File: config.mk
export PLATFORM = ihp-sg13g2
export DESIGN_NAME = vga_timing_gen
export DESIGN_NICKNAME = d
export VERILOG_FILES = /design/src/rtl/vga_timing_pkg.sv /design/src/rtl/vga_timing_gen_raster_counter.sv /design/src/rtl/vga_timing_gen.sv
export SDC_FILE = /design/constraint.sdc
export NUM_CORES = 1
export LEC_CHECK = 0
export BUFFER_PORTS_ARGS = -buffer_cell sg13g2_buf_4
export CELL_PAD_IN_SITES_DETAIL_PLACEMENT = 1
export CELL_PAD_IN_SITES_GLOBAL_PLACEMENT = 1
export CORE_AREA = 20 20 100 119
export CTS_BUF_LIST = sg13g2_buf_16
export DETAILED_ROUTE_END_ITERATION = 8
export DIE_AREA = 0 0 120 139
export PLACE_DENSITY_LB_ADDON = 0.2
export SLEW_MARGIN = 15
export SYNTH_ARGS = -nofsm -noshare
export SYNTH_HDL_FRONTEND = slang
export SYNTH_HIERARCHICAL = 1
export SYNTH_SLANG_ARGS = --single-unit
export TNS_END_PERCENT = 20
File: constraint.sdc
create_clock -name clk -period 2.35 [get_ports clk]
set_clock_uncertainty 0.1 [all_clocks]
set_input_delay 0 -clock clk [delete_from_list [all_inputs] [get_ports clk]]
set_output_delay 0 -clock clk [all_outputs]
set_load 0.1 [all_outputs]
File: src/rtl/vga_timing_pkg.sv
// Shared timing constants for the VGA raster generator (640x480@60 defaults)
// and the sync polarity helper.
package vga_timing_pkg;

  localparam int unsigned DEF_H_ACTIVE = 640;
  localparam int unsigned DEF_H_FP     = 16;
  localparam int unsigned DEF_H_SYNC   = 96;
  localparam int unsigned DEF_H_BP     = 48;
  localparam int unsigned DEF_V_ACTIVE = 480;
  localparam int unsigned DEF_V_FP     = 10;
  localparam int unsigned DEF_V_SYNC   = 2;
  localparam int unsigned DEF_V_BP     = 33;

  localparam int unsigned H_TOTAL  = DEF_H_ACTIVE + DEF_H_FP + DEF_H_SYNC + DEF_H_BP;
  localparam int unsigned V_TOTAL  = DEF_V_ACTIVE + DEF_V_FP + DEF_V_SYNC + DEF_V_BP;
  localparam int unsigned HS_START = DEF_H_ACTIVE + DEF_H_FP;
  localparam int unsigned HS_END   = HS_START + DEF_H_SYNC;
  localparam int unsigned VS_START = DEF_V_ACTIVE + DEF_V_FP;
  localparam int unsigned VS_END   = VS_START + DEF_V_SYNC;

  // Line level for a sync pulse, given polarity and whether the pulse is asserted.
  function automatic logic sync_level(input logic active_high, input logic asserted);
    return ~(asserted ^ active_high);
  endfunction

endpackage

File: src/rtl/vga_timing_gen_raster_counter.sv
// Wrap counter used for both raster axes; exposes its next value so the
// parent can register decode outputs in step with the count.
module raster_counter #(
  parameter int unsigned Total = 800,
  parameter int unsigned Width = 10
) (
  input  logic             clk,
  input  logic             rst_n,
  input  logic             en,
  output logic [Width-1:0] value,
  output logic [Width-1:0] value_next,
  output logic             wrap_next
);

  localparam logic [Width-1:0] Last = Width'(Total - 1);

  logic [Width-1:0] value_q, value_d;

  // >= rather than == so an out-of-range count recovers on the next advance.
  always_comb begin
    wrap_next = en && (value_q >= Last);
    value_d   = value_q;
    if (wrap_next) begin
      value_d = '0;
    end else if (en) begin
      value_d = value_q + Width'(1);
    end
  end

  always_ff @(posedge clk or negedge rst_n) begin
    if (!rst_n) begin
      value_q <= Last;
    end else begin
      value_q <= value_d;
    end
  end

  assign value      = value_q;
  assign value_next = value_d;

endmodule

File: src/rtl/vga_timing_gen.sv
// VGA raster timing source: counters, active-video, syncs, line/frame markers
// and a frame counter, every output taken directly from a flop.
module vga_timing_gen
  import vga_timing_pkg::*;
#(
  parameter int unsigned H_ACTIVE         = DEF_H_ACTIVE,
  parameter int unsigned H_FP             = DEF_H_FP,
  parameter int unsigned H_SYNC           = DEF_H_SYNC,
  parameter int unsigned H_BP             = DEF_H_BP,
  parameter int unsigned V_ACTIVE         = DEF_V_ACTIVE,
  parameter int unsigned V_FP             = DEF_V_FP,
  parameter int unsigned V_SYNC           = DEF_V_SYNC,
  parameter int unsigned V_BP             = DEF_V_BP,
  parameter bit          SYNC_ACTIVE_HIGH = 1'b0
) (
  input  logic       clk,
  input  logic       rst_n,
  input  logic       pix_en,
  output logic [9:0] pix_x,
  output logic [9:0] pix_y,
  output logic       video_active,
  output logic       hsync,
  output logic       vsync,
  output logic       line_start,
  output logic       frame_start,
  output logic [7:0] frame_count
);

  localparam int unsigned HTotal = H_ACTIVE + H_FP + H_SYNC + H_BP;
  localparam int unsigned VTotal = V_ACTIVE + V_FP + V_SYNC + V_BP;

  if (HTotal > 1024 || VTotal > 1024) begin : g_total_check
    $error("vga_timing_gen: horizontal and vertical totals must not exceed 1024");
  end

  // 11-bit compares so bounds of exactly 1024 stay representable.
  localparam logic [10:0] HActive = 11'(H_ACTIVE);
  localparam logic [10:0] HsStart = 11'(H_ACTIVE + H_FP);
  localparam logic [10:0] HsEnd   = 11'(H_ACTIVE + H_FP + H_SYNC);
  localparam logic [10:0] VActive = 11'(V_ACTIVE);
  localparam logic [10:0] VsStart = 11'(V_ACTIVE + V_FP);
  localparam logic [10:0] VsEnd   = 11'(V_ACTIVE + V_FP + V_SYNC);

  localparam logic SyncIdle = sync_level(SYNC_ACTIVE_HIGH, 1'b0);

  logic [9:0] h_next, v_next;
  logic       h_wrap, v_wrap, v_en;

  logic       video_active_q, video_active_d;
  logic       hsync_q, hsync_d;
  logic       vsync_q, vsync_d;
  logic       line_start_q, line_start_d;
  logic       frame_start_q, frame_start_d;
  logic [7:0] frame_count_q, frame_count_d;

  assign v_en = pix_en & h_wrap;

  raster_counter #(
    .Total(HTotal),
    .Width(10)
  ) u_h_cnt (
    .clk       (clk),
    .rst_n     (rst_n),
    .en        (pix_en),
    .value     (pix_x),
    .value_next(h_next),
    .wrap_next (h_wrap)
  );

  raster_counter #(
    .Total(VTotal),
    .Width(10)
  ) u_v_cnt (
    .clk       (clk),
    .rst_n     (rst_n),
    .en        (v_en),
    .value     (pix_y),
    .value_next(v_next),
    .wrap_next (v_wrap)
  );

  // Decode the next raster position so every flop lands aligned with the counters.
  always_comb begin
    video_active_d = ({1'b0, h_next} < HActive) && ({1'b0, v_next} < VActive);
    hsync_d        = sync_level(SYNC_ACTIVE_HIGH,
                                ({1'b0, h_next} >= HsStart) && ({1'b0, h_next} < HsEnd));
    vsync_d        = sync_level(SYNC_ACTIVE_HIGH,
                                ({1'b0, v_next} >= VsStart) && ({1'b0, v_next} < VsEnd));
    line_start_d   = h_wrap;
    frame_start_d  = v_wrap;
    frame_count_d  = frame_count_q + {7'd0, v_wrap};
  end

  always_ff @(posedge clk or negedge rst_n) begin
    if (!rst_n) begin
      video_active_q <= 1'b0;
      hsync_q        <= SyncIdle;
      vsync_q        <= SyncIdle;
      line_start_q   <= 1'b0;
      frame_start_q  <= 1'b0;
      frame_count_q  <= 8'd0;
    end else begin
      video_active_q <= video_active_d;
      hsync_q        <= hsync_d;
      vsync_q        <= vsync_d;
      line_start_q   <= line_start_d;
      frame_start_q  <= frame_start_d;
      frame_count_q  <= frame_count_d;
    end
  end

  assign video_active = video_active_q;
  assign hsync        = hsync_q;
  assign vsync        = vsync_q;
  assign line_start   = line_start_q;
  assign frame_start  = frame_start_q;
  assign frame_count  = frame_count_q;

endmodule

==> metrics, run 1 <==
run status=finished clean; Avg Inst Size Synth=17.68 µm²; slowest cell on the critical path=dlygate4sd3_1; DRT iter0 DRCs=between 60 and 70; CP Capture Type=flop; Routed Antenna Nets=0; placed cell areas=0.003453 mm²; vias in the first global route=1382; First-pass DRT Iterations=6; max-fanout violation count=0; post-synthesis cell count=166; Metal2 GRT Util=13.91%; Routed WL=5805 µm; Reg2Reg Setup Slack=~0.23 ns; Metal3 usage=under 10%; fmax=459.6 MHz; row cnt=25; Area Growth Syn to Fin=33.93%; via density per instance=about 5.9; clock root cell=buf_16; Synth Cell Area=0.002936 mm²; Wirelength per Cell=around 26 µm; WL Metal4=76 µm; total number of vias=1325; Mapped Nets=169; Critical Path Most Common Cell=nor4_1; Final Util=52.22%; I/O pin total=36; Max Cap Viol=0; fin crit share=92.59%; initial antenna violation count=0; r2r worst-path depth=11; Post-Layout Inst Area=0.003932 mm²; Leak Pwr=240.4 nW; Clock H-tree levels=3; clock buffer depth=2; Worst Setup SP=pix_en; GRT Metal4 Usage=0%; Tmin final=around 2.2 ns; reg2reg end=vsync; die width=120 µm; CP Launch Type=primary input; GR Util All Layers=5.109%; final setup violation count=0; Setup Fix Bufs, Post-CTS=0; tap cells=0; RSZ-0062 raised after global routing=no; Initial Utilization=between 30% and 40%; CTS resizes=0; CTS tree=built; flip-flop and latch area=0.001617 mm²; RD Place Congestion=0.4877; Hold WC Path Type=flop to flop; Reg clk slew, reported paths=0.02 ns; CP cell instances=dlygate4sd3_1 -> buf_4 -> nand2b_2 -> or3_2 -> o21ai_1 -> and2_1 -> nand3_1 -> nor4_1 -> xnor2_1 -> nor2_1 -> nor2b_1 -> nand4_1 -> nor4_1; Die ar.=0.01668 mm²; Clock Latency Late Sink=0.16 ns; worst reg2reg startpoint=u_h_cnt/value[0]; clk sinks=33; wl on Metal2=3417 µm; final setup TNS=0 ns; Setup crit end=vsync; IO buf count=35; fin nets=221; die height=approximately 140 µm; CTS Buf Count=9; drc violations=0; Max-slew headroom=between 80% and 90%; area occupied by multi-input gates=approximately 0.0012 mm²; Critical Path Max Stage Delay=between 0.3 and 0.4 ns; critical path depth=13; HPWL Detailed=4689 µm; first-pass GRT wire length=9100 µm; Max FO, Critical Path=8; share of cells above drive strength 1=~22%; pin count of the biggest net entering global routing=9; GR peak layer=Metal2; critical path class=primary input to flop; fill count=around 480; hold-fix buffers at CTS=2; PD cells=678.3 mW/mm²; Core Region=between 0.007 and 0.008 mm²; Required @ worst endpoint=2.27 ns; Placed Cells incl. Taps=205; CP bufs+invs=2; Fin. Hold Viols=0; Arr. time, crit path=2.10 ns; CP top delay family=simple AND/OR/NAND/NOR gates; VDD IR-drop max=around 4.4 mV; Inserted Diodes=0; Overflow after GRT=0; Tot Pwr=2.667 mW; Routed Metal3 length=~2300 µm; Slew Viols, Final=0; actual slew at the worst max-slew pin=0.2624 ns; YS warnings=5; Non-Filler Instances=223
[report_power, final]
part           internal (mW)  switching [mW]
Combinational          0.250           0.620
Sequential             0.942          0.0835
Clock                  0.564           0.208
[layout by cell type (no fill, tap or decap), drive strengths merged, types with 6 or more instances in the layout]
cell	n
and2	6
buf	51
dfrbpq	33
inv	21
nand2	18
nand3	9
nor2	10
nor3	7
nor4	6
o21ai	6
or2	7
xnor2	14
[per-stage QoR]
stage               hold WS [ns]  worst slack, ns
global route              0.2174          0.01038
detailed placement       0.09021           0.2360
global placement         0.08991           0.3510
CTS                       0.2016           0.1839
finish                    0.1965           0.1742
floorplan              -0.002992           0.1736
[area by class of cell]
class                      count  area share (%)
inverter                      14           1.938
clock buffer                   9           10.38
clock inverter                 7          0.9691
multi-input combinational    116           30.55
sequential                    33           41.12
timing repair buffer          44           15.04
[worst register-to-register path: stages, from the launching register on]
cell and delay, ns:
dfrbpq_1 0.19, nand2b_2 0.17, or3_2 0.24, o21ai_1 0.12
and2_1 0.17, nand3_1 0.21, nor4_1 0.21, xnor2_1 0.10
nor2_1 0.07, nor2b_1 0.11, nand4_1 0.15, nor4_1 0.14
[metal layers]
metal,up-vias,share of wire [%]
Metal5,-,0
Metal4,0,1.3
Metal3,21,40
Metal2,614,59
Metal1,690,-
[state kept, by name, summed over array words and instances, names as in the netlist]
register / count
u_v_cnt/value: 10
hsync: 1
vsync: 1
u_h_cnt/value: 10
line_start: 1
video_active: 1
frame_count: 8
frame_start: 1
[how the worst min path moves through the flow]
stage                       endpoint           start  cells past startpoint  slack [ns]
finish                frame_count[7]  frame_count[7]                      1        0.20
global route          frame_count[0]  frame_count[0]                      1        0.22
CTS                   frame_count[7]  frame_count[7]                      1        0.20
detailed placement  u_h_cnt/value[9]           rst_n                      1        0.09
global placement    u_h_cnt/value[9]           rst_n                      1        0.09
floorplan             frame_count[0]           rst_n                      0      -0.003
Power figures use the tool's default switching activity.
==> run 2, diff against run 1 <==
--- a/config.mk
+++ b/config.mk
@@ -7,11 +7,11 @@
 export LEC_CHECK = 0
 export BUFFER_PORTS_ARGS = -buffer_cell sg13g2_buf_4
 export CELL_PAD_IN_SITES_DETAIL_PLACEMENT = 1
-export CELL_PAD_IN_SITES_GLOBAL_PLACEMENT = 1
-export CORE_AREA = 20 20 100 119
+export CELL_PAD_IN_SITES_GLOBAL_PLACEMENT = 2
+export CORE_AREA = 20 20 104 124
 export CTS_BUF_LIST = sg13g2_buf_16
 export DETAILED_ROUTE_END_ITERATION = 8
-export DIE_AREA = 0 0 120 139
+export DIE_AREA = 0 0 124 144
 export PLACE_DENSITY_LB_ADDON = 0.2
 export SLEW_MARGIN = 15
 export SYNTH_ARGS = -nofsm -noshare
==> run 2 against run 1 <==
  * Worst setup slack got worse by 0.025 ns
  * Clock power is essentially flat
  * Die area grew 7.1%
  * Critical path depth stayed put
  * Cell area grew 0.74%
  * Critical path type unchanged
  * Maximum frequency shrank 1.1%
  * Via count fell by 2.2%
  * First-iteration DRC count increased by 27%
  * Non-clock buffer count rose by 4
  * Total power about the same
  * Highest routed layer unchanged
  * Critical endpoint unchanged
  * Register-to-register slack got worse by 0.02 ns
  * Combinational power hardly changed
==> metrics, run 2 (same netlist as run 1, synthesis figures left out) <==
Arr. time, crit path=2.12 ns; fmax=454.3 MHz; die height=144 µm; pin count of the biggest net entering global routing=9; r2r worst-path depth=11; GR Util All Layers=4.741%; switching pwr=around 900 µW; First-pass DRT Iterations=4; final setup violation count=0; DRT iter0 DRCs=81; fin nets=225; reg2reg end=vsync; GRT Metal4 Usage=0%; first-pass GRT wire length=9360 µm; vias in the first global route=around 1400; Reg clk slew, reported paths=0.02 ns; CTS Buf Count=9; die width=124 µm; Reg2Reg Setup Slack=~0.21 ns; via density per instance=5.709; Max Cap Viol=0; HPWL Detailed=4548 µm; PD cells=673.2 mW/mm²; Worst Setup SP=pix_en; Initial Utilization=35.76%; Inserted Diodes=0; Wirelength per Cell=between 20 and 30 µm; Hold WC Path Type=flop to flop; Die ar.=0.01786 mm²; Metal3 usage=around 7.2%; CTS tree=built; clock root cell=buf_16; Final Util=48.25%; commonest non-fill, non-tap cell in the layout=buf_4; actual slew at the worst max-slew pin=0.2169 ns; Required @ worst endpoint=2.27 ns; Max-slew headroom=91.35%; Slew Viols, Final=0; Core Region=0.008208 mm²; most frequent cells in the layout=buf_4, dfrbpq_1, inv_1, nand2_1, xnor2_1; critical path class=primary input to flop; drc violations=0; Overflow after GRT=0; CP Capture Type=flop; CP Launch Type=primary input; clock buffer depth=2; Switching Share=34.12%; RD Place Congestion=0.4995; fin crit share=between 90% and 100%; Worst Hold End=frame_count[7]; Area Growth Syn to Fin=34.92%; final setup TNS=0 ns; Fin. Hold Viols=0; GR peak layer=Metal2; clk sinks=33; Metal2 GRT Util=12.32%; initial antenna violation count=0; Leak Pwr=about 280 nW; min-delay src=frame_count[7]; Routed WL=5827 µm; tap cells=0; Max FO, Critical Path=8; row cnt=26; max-fanout violation count=0; cell-internal power=1.756 mW; fill count=approximately 540; Clk network pwr share=28.9%; I/O pin total=36; Logic pwr share=32.5%; total number of vias=approximately 1300; share of cells above drive strength 1=22.03%; VDD IR-drop max=roughly 3.1 mV; Tmin final=2.201 ns; Routed Antenna Nets=0; Clock Latency Late Sink=between 0.15 and 0.2 ns; run status=finished clean; register share of total power=38.6%; Hold Crit Depth=1; Clock H-tree levels=3; IO buf count=35; worst reg2reg startpoint=u_h_cnt/value[0]
-- run 2: cell count changes in the layout (fill, tap and decap cells not counted) --
cell   before  now
buf_1       7   11
-- run 2: worst max-delay path, stage by stage --
cell and delay (ns):
dlygate4sd3_1 0.35, buf_4 0.11, nand2b_2 0.12, or3_2 0.25
o21ai_1 0.12, and2_1 0.18, nand3_1 0.17, buf_1 0.12
nor4_2 0.21, xnor2_1 0.11, nor2_1 0.08, nand4_1 0.16
nor4_1 0.15
-- run 2: area by class of cell --
| cell class | count | area [µm²] | share of cell area, % |
|---|---|---|---|
| Clock buffer | 9 | 408.2 | 10.31 |
| Clock inverter | 7 | 38.10 | 0.9620 |
| Inverter | 14 | 76.20 | 1.924 |
| Multi-Input combinational cell | 116 | 1201 | 30.33 |
| Sequential cell | 33 | 1617 | 40.82 |
| Timing Repair Buffer | 48 | 620.5 | 15.67 |
-- run 2: repair_timing --
item / CTS / global route
resized for setup: 0 / 0
setup endpoints to repair: 0 / 1
setup buffers: 0 / 3
hold endpoints to repair: 7 / 0
hold buffers: 2 / 0
-- run 2: worst max path at each step --
stage | depth (start not counted) | endpoint
floorplan | 12 | vsync
global placement | 11 | vsync
detailed placement | 11 | vsync
CTS | 13 | vsync
global route | 13 | vsync
finish | 13 | vsync
-- run 2: power groups by stage --
stage / Clock (mW) / Combinational [mW] / Sequential [mW]
finish: 0.770 / 0.866 / 1.03
global placement: 0 / 0.868 / 1.03
detailed placement: 0 / 0.872 / 1.04
CTS: 0.784 / 0.878 / 1.03
global route: 0.808 / 0.913 / 1.05
floorplan: 0 / 0.468 / 1.19
-- run 2: through the flow --
stage	std cells	hold WS [ns]	power [mW]	instance area, µm²	setup slack [ns]
after CTS	224	0.1840	2.694	3939	0.1243
after global placement	206	0.1198	1.898	3460	0.3081
final	227	0.1798	2.666	3961	0.1489
after detailed placement	206	0.1235	1.908	3460	0.1947
after floorplan	166	-0.002992	1.659	2936	0.1736
after global routing	227	0.1907	2.766	3961	-0.01866
-- run 2: layer usage --
metal | part of all wire (%) | vias to the layer above | wire [µm]
Metal1 | - | 695 | -
Metal2 | 57 | 599 | 3320
Metal3 | 43 | 2 | 2485
Metal4 | 0.36 | 0 | 21
Metal5 | 0 | - | 0
==> run 3, diff against run 2 <==
==> constraint.sdc (replaced) <==
create_clock -name clk -period 2.3 [get_ports clk]
set_clock_uncertainty 0.1 [all_clocks]
set_input_delay 0 -clock clk [delete_from_list [all_inputs] [get_ports clk]]
set_output_delay 0 -clock clk [all_outputs]
set_load 0.1 [all_outputs]
==> run 3 against run 2 <==
  * Sequential power about the same
  * First-iteration DRC count shrank 41%
  * Sequential share of layout area fell by 0.13 points
  * Combinational power rose by 3.5%
  * Core utilization is 0.15 points higher
  * Via count fell by 1.8%
  * Critical endpoint unchanged
  * Largest cell class unchanged
==> metrics, run 3 (same netlist as run 1, synthesis figures left out) <==
Placed Cells incl. Taps=206; most frequent cells in the layout=buf_4, dfrbpq_1, inv_1, nand2_1, xnor2_1; die width=around 120 µm; Reg clk slew, reported paths=about 0.02 ns; Die ar.=0.01786 mm²; Max FO, Critical Path=8; First-pass DRT Iterations=4; Fin. Hold Viols=0; Critical Path Max Stage Delay=roughly 0.36 ns; fmax=between 400 and 500 MHz; first-pass GRT wire length=9388 µm; Inserted Diodes=0; Wirelength per Cell=26.48 µm; clk sinks=33; Routed WL=6010 µm; IO buf count=35; wl on Metal2=3593 µm; die height=144 µm; Non-Filler Instances=227; final setup violation count=0; placed cell areas=0.003460 mm²; RD Place Congestion=0.5009; share of cells above drive strength 1=22.91%; vias in the first global route=1414; Max-slew headroom=90.21%; uppermost layer routed=Metal4; fill count=547; Routed Metal3 length=between 2000 and 2500 µm; slowest cell on the critical path=dlygate4sd3_1; CP Capture Type=flop; I/O pin total=36; Routed Antenna Nets=0; HPWL Detailed=between 4000 and 5000 µm; Final Util=roughly half; fin crit share=97.25%; Arr. time, crit path=approximately 2.1 ns; Leak Pwr=275.1 nW; DRT iter0 DRCs=48; initial antenna violation count=0; pin count of the biggest net entering global routing=9; CTS Buf Count=9; clock root cell=buf_16; max-fanout violation count=0; Core Region=0.008208 mm²; CP cell instances=dlygate4sd3_1 -> buf_4 -> nand2b_2 -> or3_2 -> o21ai_1 -> and2_2 -> nand3_1 -> buf_1 -> nor4_2 -> xnor2_1 -> nor2_1 -> nand4_1 -> nor4_1; Required @ worst endpoint=2.20 ns; run status=finished clean; via density per instance=5.608; Initial Utilization=between 30% and 40%; Max Cap Viol=0; clock buffer depth=2; WL Metal4=57 µm; Hold WC Path Type=flop to flop; row cnt=26; CP top delay family=simple AND/OR/NAND/NOR gates; Fin Hold WS=0.1784 ns; commonest non-fill, non-tap cell in the layout=buf_4; VDD IR-drop max=8.305 mV; Slew Viols, Final=0; CP Launch Type=primary input; CP bufs+invs=3; Clock Latency Late Sink=0.16 ns; critical path class=primary input to flop; Post-Layout Inst Area=between 0.003 and 0.004 mm²; actual slew at the worst max-slew pin=0.2455 ns; Clock H-tree levels=3; CTS tree=built; GR Util All Layers=4.753%; PD cells=687.4 mW/mm²; Overflow after GRT=0; Tmin final=2.237 ns; tap cells=0; total number of vias=1273; Area Growth Syn to Fin=35.35%; drc violations=0; fin nets=225; Tot Pwr=2.731 mW
-- run 3: cell count changes in the layout (fill, tap and decap cells not counted) --
cell    change
and2_1      -1
nor4_2      +1
nor4_1      -1
and2_2      +1
-- run 3: repair_timing --
action / in CTS / in global routing
hold buffers: 2 / 0
endpoints found under the setup margin: 0 / 2
gates resized for setup: 0 / 2
endpoints found under the hold margin: 4 / 0
setup buffers: 0 / 3
-- run 3: power by group --
part	internal (mW)	switching [mW]
Combinational	0.255	0.641
Sequential	0.963	0.0893
Clock	0.576	0.207
-- run 3: metrics by stage --
| stage | setup slack (ns) | TNS, ns |
|---|---|---|
| after floorplan | 0.1236 | 0 |
| after global placement | 0.2644 | 0 |
| after detailed placement | 0.1651 | 0 |
| after CTS | 0.07287 | 0 |
| after global routing | -0.07876 | -0.1146 |
| final | 0.06322 | 0 |
-- run 3: final timing paths --
| kind | depth (start not counted) | from | slack [ns] | endpoint |
|---|---|---|---|---|
| worst max-delay path | 13 | pix_en | 0.06 | vsync |
| worst min-delay path | 1 | frame_count[7] | 0.18 | frame_count[7] |
| worst max register to register | 11 | u_h_cnt/value[0] | 0.14 | vsync |
| worst min register to register | 1 | frame_count[7] | 0.18 | frame_count[7] |
| max in group asynchronous | 3 | rst_n | 1.49 | u_h_cnt/value[2] |
| min in group asynchronous | 2 | rst_n | 0.31 | u_h_cnt/value[6] |
-- run 3: layout make-up --
| type | instances | area, µm² | area share, % |
|---|---|---|---|
| clock buffer | 9 | 408.2 | 10.27 |
| clock inverter | 7 | 38.10 | 0.9589 |
| inverter | 14 | 76.20 | 1.918 |
| multi-input combinational | 116 | 1214 | 30.55 |
| sequential | 33 | 1617 | 40.68 |
| timing repair buffer | 48 | 620.5 | 15.62 |
-- run 3: metal layers --
layer,vias to the layer above,global-route usage (%)
Metal1,701,-
Metal2,566,12.35
Metal3,6,7.160
Metal4,0,0.1281
Metal5,-,0
-- run 3: worst register-to-register path: cells and delay by family, from the launching register on --
family | cells | stage delay, ns
buffers and inverters | 1 | 0.13
AND/OR/NAND/NOR | 8 | 1.37
AO/OA/AOI/OAI | 1 | 0.11
flip-flops | 1 | 0.18
XOR/XNOR | 1 | 0.11
